===== src/rtl/alu_arbiter.sv =====
// alu_arbiter: two-requester round-robin front end for a shared combinational ALU.
// One operation is in flight at a time: IDLE (arbitrate/accept) -> EXEC (ALU
// evaluates registered operands) -> RESP (result held until its owner takes it).
module alu_arbiter #(
   parameter logic LAST_INIT = 1'b1
) (
   input  logic        clk,
   input  logic        rst,
   input  logic        r0_valid,
   output logic        r0_ready,
   input  logic [3:0]  r0_sel,
   input  logic [31:0] r0_a,
   input  logic [31:0] r0_b,
   input  logic        r0_rsp_ready,
   input  logic        r1_valid,
   output logic        r1_ready,
   input  logic [3:0]  r1_sel,
   input  logic [31:0] r1_a,
   input  logic [31:0] r1_b,
   input  logic        r1_rsp_ready,
   output logic        rsp_valid,
   output logic        rsp_id,
   output logic [31:0] rsp_data,
   output logic        rsp_err,
   output logic [31:0] alu_a,
   output logic [31:0] alu_b,
   output logic [3:0]  alu_sel,
   input  logic [31:0] alu_out,
   output logic        busy
);

   typedef enum logic [1:0] {
      S_IDLE = 2'd0,
      S_EXEC = 2'd1,
      S_RESP = 2'd2
   } state_t;

   state_t      r_state;
   state_t      w_state_nxt;
   logic        r_last;
   logic        w_gnt0;
   logic        w_gnt1;
   logic        w_acc;
   logic        w_acc_id;
   logic        w_rsp_acc;

   logic [31:0] r_alu_a;
   logic [31:0] r_alu_b;
   logic [3:0]  r_alu_sel;
   logic        r_rsp_valid;
   logic        r_rsp_id;
   logic [31:0] r_rsp_data;
   logic        r_rsp_err;

   // Select codes 1010..1101 are reported as unsupported operations.
   function automatic logic sel_is_err(input logic [3:0] sel);
      return (sel >= 4'b1010) && (sel <= 4'b1101);
   endfunction

   // Compare codes only define bit 0; unsupported codes yield zero.
   function automatic logic [31:0] shape_result(input logic [3:0] sel,
                                                input logic [31:0] raw);
      logic [31:0] res;
      res = raw;
      if ((sel == 4'b1000) || (sel == 4'b1001)) begin
         res = {31'b0, raw[0]};
      end else if (sel_is_err(sel)) begin
         res = 32'h0;
      end
      return res;
   endfunction

   // Next-state, grant and response-accept decode.
   always_comb begin
      w_state_nxt = r_state;
      w_gnt0      = 1'b0;
      w_gnt1      = 1'b0;
      w_rsp_acc   = 1'b0;
      case (r_state)
         S_IDLE: begin
            if (!rst) begin
               // On a tie the requester that did not win last time is served.
               w_gnt0 = r0_valid && (!r1_valid || r_last);
               w_gnt1 = r1_valid && (!r0_valid || !r_last);
            end
            if (w_gnt0 || w_gnt1) begin
               w_state_nxt = S_EXEC;
            end
         end
         S_EXEC: begin
            w_state_nxt = S_RESP;
         end
         S_RESP: begin
            // Only the owner of the response can release it.
            w_rsp_acc = r_rsp_id ? r1_rsp_ready : r0_rsp_ready;
            if (w_rsp_acc) begin
               w_state_nxt = S_IDLE;
            end
         end
         default: begin
            w_state_nxt = S_IDLE;
         end
      endcase
   end

   assign w_acc    = w_gnt0 || w_gnt1;
   assign w_acc_id = w_gnt1;

   // State register and last-granted pointer.
   always_ff @(posedge clk) begin
      if (rst) begin
         r_state <= S_IDLE;
         r_last  <= LAST_INIT;
      end else begin
         r_state <= w_state_nxt;
         if (w_acc) begin
            r_last <= w_acc_id;
         end
      end
   end

   // Operand capture on accept, result capture at the end of EXEC.
   always_ff @(posedge clk) begin
      if (rst) begin
         r_alu_a     <= '0;
         r_alu_b     <= '0;
         r_alu_sel   <= '0;
         r_rsp_valid <= 1'b0;
         r_rsp_id    <= 1'b0;
         r_rsp_data  <= '0;
         r_rsp_err   <= 1'b0;
      end else begin
         if (w_acc) begin
            r_alu_a   <= w_acc_id ? r1_a   : r0_a;
            r_alu_b   <= w_acc_id ? r1_b   : r0_b;
            r_alu_sel <= w_acc_id ? r1_sel : r0_sel;
            r_rsp_id  <= w_acc_id;
         end
         if (r_state == S_EXEC) begin
            r_rsp_data  <= shape_result(r_alu_sel, alu_out);
            r_rsp_err   <= sel_is_err(r_alu_sel);
            r_rsp_valid <= 1'b1;
         end else if (w_rsp_acc) begin
            r_rsp_valid <= 1'b0;
         end
      end
   end

   assign r0_ready  = w_gnt0;
   assign r1_ready  = w_gnt1;
   assign alu_a     = r_alu_a;
   assign alu_b     = r_alu_b;
   assign alu_sel   = r_alu_sel;
   assign rsp_valid = r_rsp_valid;
   assign rsp_id    = r_rsp_id;
   assign rsp_data  = r_rsp_data;
   assign rsp_err   = r_rsp_err;
   assign busy      = (r_state != S_IDLE);

endmodule


===== config.mk =====
export PLATFORM = ihp-sg13g2
export DESIGN_NAME = alu_arbiter
export DESIGN_NICKNAME = d
export VERILOG_FILES = /design/src/rtl/alu_arbiter.sv
export SDC_FILE = /design/constraint.sdc
export NUM_CORES = 1
export LEC_CHECK = 0
export BUFFER_PORTS_ARGS = -buffer_cell sg13g2_buf_2
export CAP_MARGIN = 15
export CORE_ASPECT_RATIO = 1.25
export CORE_MARGIN = 22
export CORE_UTILIZATION = 48
export DETAILED_ROUTE_END_ITERATION = 6
export PLACE_DENSITY_LB_ADDON = 0.25
export SYNTH_ARGS = -nofsm -noshare
export SYNTH_HDL_FRONTEND = slang
export SYNTH_SLANG_ARGS = --single-unit

===== constraint.sdc =====
create_clock -name clk -period 1.15 [get_ports clk]
set_input_delay 0.115 -clock clk [delete_from_list [all_inputs] [get_ports clk]]
set_output_delay 0.115 -clock clk [all_outputs]
set_load 0.03 [all_outputs]

==> summary.txt <==
Cell Area, Synth: 9610 sq um
Die Y: 202 um
later-pin clock latency in the skew report: 0.30 ns
DR pass1 iterations: 4
Metal2 WL: 17000 um
clk buf depth: 2
Post-Place Cells: 941
Setup Crit Path Kind: flip-flop to flip-flop
VDD IR-drop max: 34.1 mV
count of input and output buffers: 279
fin. max-slew vios: 0
unrepaired setup endpoints after global routing: yes
routed vias/inst: 5.47
CP required: 1.29 ns
Final ANT Viol Nets: 0
Top cell by count, worst path: buf_16
Metal4 Use GR: 0.00384
Ports: 280
Period minus WS final: 1.28 ns
H-tree depth: 4
Sw Pwr: 2.19 mW
clk sinks: 106
CTS buffer count: 17
Synth Warn #: 1
largest net degree at the start of global routing: 17
Clk pwr share: 0.301
worst hold path startpoint: r0_b[4]
top_reg_cell synth: dfrbpq_1
Seq cells post-synth: 106
Diodes inserted: 0
critical-path cell list: nor3_2 -> nand3_1 -> buf_8 -> inv_16 -> buf_16 -> buf_16 -> buf_2 -> buf_16 -> a21oi_2 -> a221oi_1
grt total ovfl: 0
type of origin of the critical path: flip-flop
synth top area cells: dfrbpq_1, a221oi_1, a21oi_2, nand2_1, inv_1
Data arrival, critical path: 1.42 ns
sequential share of the synthesized area: 0.540
Final Hold Viols: 0
average wire per standard cell: 28.8 um
CP endpoint kind: flip-flop
Iter 0 DRT Violations: 430
Setup WS post-layout: -0.125 ns
Post-Route WL: 30200 um
Slew @ Worst Pin: 0.193 ns
maxcap violations: 0
outcome: complete, but fails checks
Most Crowded Layer GR: Metal2
core area: 19600 sq um
cell leakage power: 411 nW
internal power: 8.32 mW
critical path's slowest cell: dfrbpq_2
Final Skew: 0.00937 ns
drt drc: 0
share of cells above drive strength 1: 0.412
P&R area growth vs syn: 62.4%
failing checks: max-fanout violations, negative setup slack
clock-pin slew on the worst setup and hold paths: 0.03 ns
Synth top area share: 0.540
TAP cells: 0
number of global-route vias before repair: 5643
switching share of power: 0.208
slowest stage delay, CP: 0.19 ns
CTS tree: built
CTS root buf: buf_8
leading area contributor after synthesis: dfrbpq_1
chip width: 171 um
row count: 41
final setup vio count: 31
Final Non-Filler Cells: 1048
Seq pwr share: 0.522
DR WL Metal4: 1260 um
Setup TNS: -0.902 ns
Hold Crit Class: primary input to flip-flop
critical register-to-register path startpoint: r_state[1]
Yosys cell types: 25
initial antenna violation count: 0
Post-synth top cells: dfrbpq_1, nand2_1, inv_1
nets@finish: 1218
Initial Utilization: 0.491
Tcrit/Tclk final: 1.11
syn avg cell area: 18.4 sq um
Crit path max-delay family: buffers and inverters
CP Max Fanout: 7
gpl congestion: 0.626
Synth Instances: 523
Layout fillers: 733
first-pass GRT wire length: 42400 um
most frequent cell after synthesis: dfrbpq_1
CP startpoint: r_state[1]
Total GRT Usage: 0.110
routed vias: 5732
Metal3 GRT Util: 0.156
area of the die: 34500 sq um
Logic pwr share: 0.177
Buf/Inv on CP: 6
Fmax: 784 MHz
Max-Slew Margin vs Limit: 0.923
pwr dens: 673 nW/um^2
Post-Place Setup Slack: -0.218 ns
max-fanout violation count: 1
Power, Total: 10.5 mW
DP Wirelength: 22900 um
grt Metal2 use: 0.298
routed wl Metal3: 11900 um
==> per-layer routing <==
layer | share of wire | vias to the layer above
Metal1 | - | 2852
Metal2 | 0.56 | 2683
Metal3 | 0.39 | 197
Metal4 | 0.042 | 0
Metal5 | 0 | -
==> cells by family (layout without fill, tap and decap cells) <==
group,Yosys count,after routing,share of synthesized area
xor+xnor,1,1,0.00151
flops,106,106,0.540
mux,1,1,0.00189
compound gates,174,174,0.247
other cells,1,106,0.000755
simple gates,118,118,0.0927
buf+inv,122,542,0.115
==> worst register-to-register path, stage delays in order (launching register included) <==
cell,delay [ns]
dfrbpq_2,0.19
nor3_2,0.10
nand3_1,0.16
buf_8,0.13
inv_16,0.03
buf_16,0.07
buf_16,0.06
buf_2,0.09
buf_16,0.08
a21oi_2,0.06
a221oi_1,0.15
==> path summary, 6_finish.rpt <==
| kind | cells past startpoint | slack (ns) | endpoint |
|---|---|---|---|
| max reg2reg | 10 | -0.13 | alu_b[1] |
| max | 10 | -0.13 | alu_b[1] |
| min reg2reg | 2 | 0.30 | alu_a[12] |
| min | 3 | 0.01 | alu_b[4] |
==> power by group through the flow <==
stage	registers, mW	logic [mW]	clock network, mW
CTS	5.49	1.71	3.20
detailed placement	5.53	1.54	0
floorplan	5.78	0.612	0
global placement	5.52	1.49	0
finish	5.49	1.86	3.16
global route	5.51	1.99	3.35
==> registers in the layout, summed over array words and instances, names as in the netlist <==
register	flops
alu_a	32
alu_b	32
alu_sel	4
r_last	1
r_state	2
rsp_data	32
rsp_err	1
rsp_id	1
rsp_valid	1
==> cell type report <==
cell class                      count  area, sq um  area share
Clock buffer                       17          749      0.0480
Timing Repair Buffer              446         5120       0.328
Inverter                           73          426      0.0273
Tie cell                          106          769      0.0493
Clock inverter                      6         32.7     0.00209
Multi-Input combinational cell    294         3310       0.212
Sequential cell                   106         5190       0.333
==> layout by cell type, fill, tap and decap left out, drive strengths merged, types with 4 or more instances in the layout <==
cell	netlist	final
nand2	73	73
nor2	35	35
buf	49	403
tiehi	1	106
a22oi	32	32
dlygate4sd3	0	60
inv	73	79
a221oi	69	69
nand2b	4	4
a21oi	70	70
dfrbpq	106	106
==> what timing repair did <==
action | 4_1_cts | 5_1_grt
setup buffers | 16 | 11
hold buffers | 53 | 7
resized for setup | 24 | 55
hold endpoints to repair | 53 | 7
endpoints found under the setup margin | 41 | 88
pin swaps | 11 | 67
==> through the flow <==
step | hold WS (ns) | util | instance area, sq um
CTS | 0.000412 | 0.766 | 15000
detailed placement | 0.296 | 0.667 | 13000
global placement | 0.290 | 0.666 | 13000
finish | 0.0149 | 0.798 | 15600
floorplan | 0.227 | - | 10400
global route | -0.00828 | 0.798 | 15600
No activity file was read; power rests on OpenSTA's default activity.
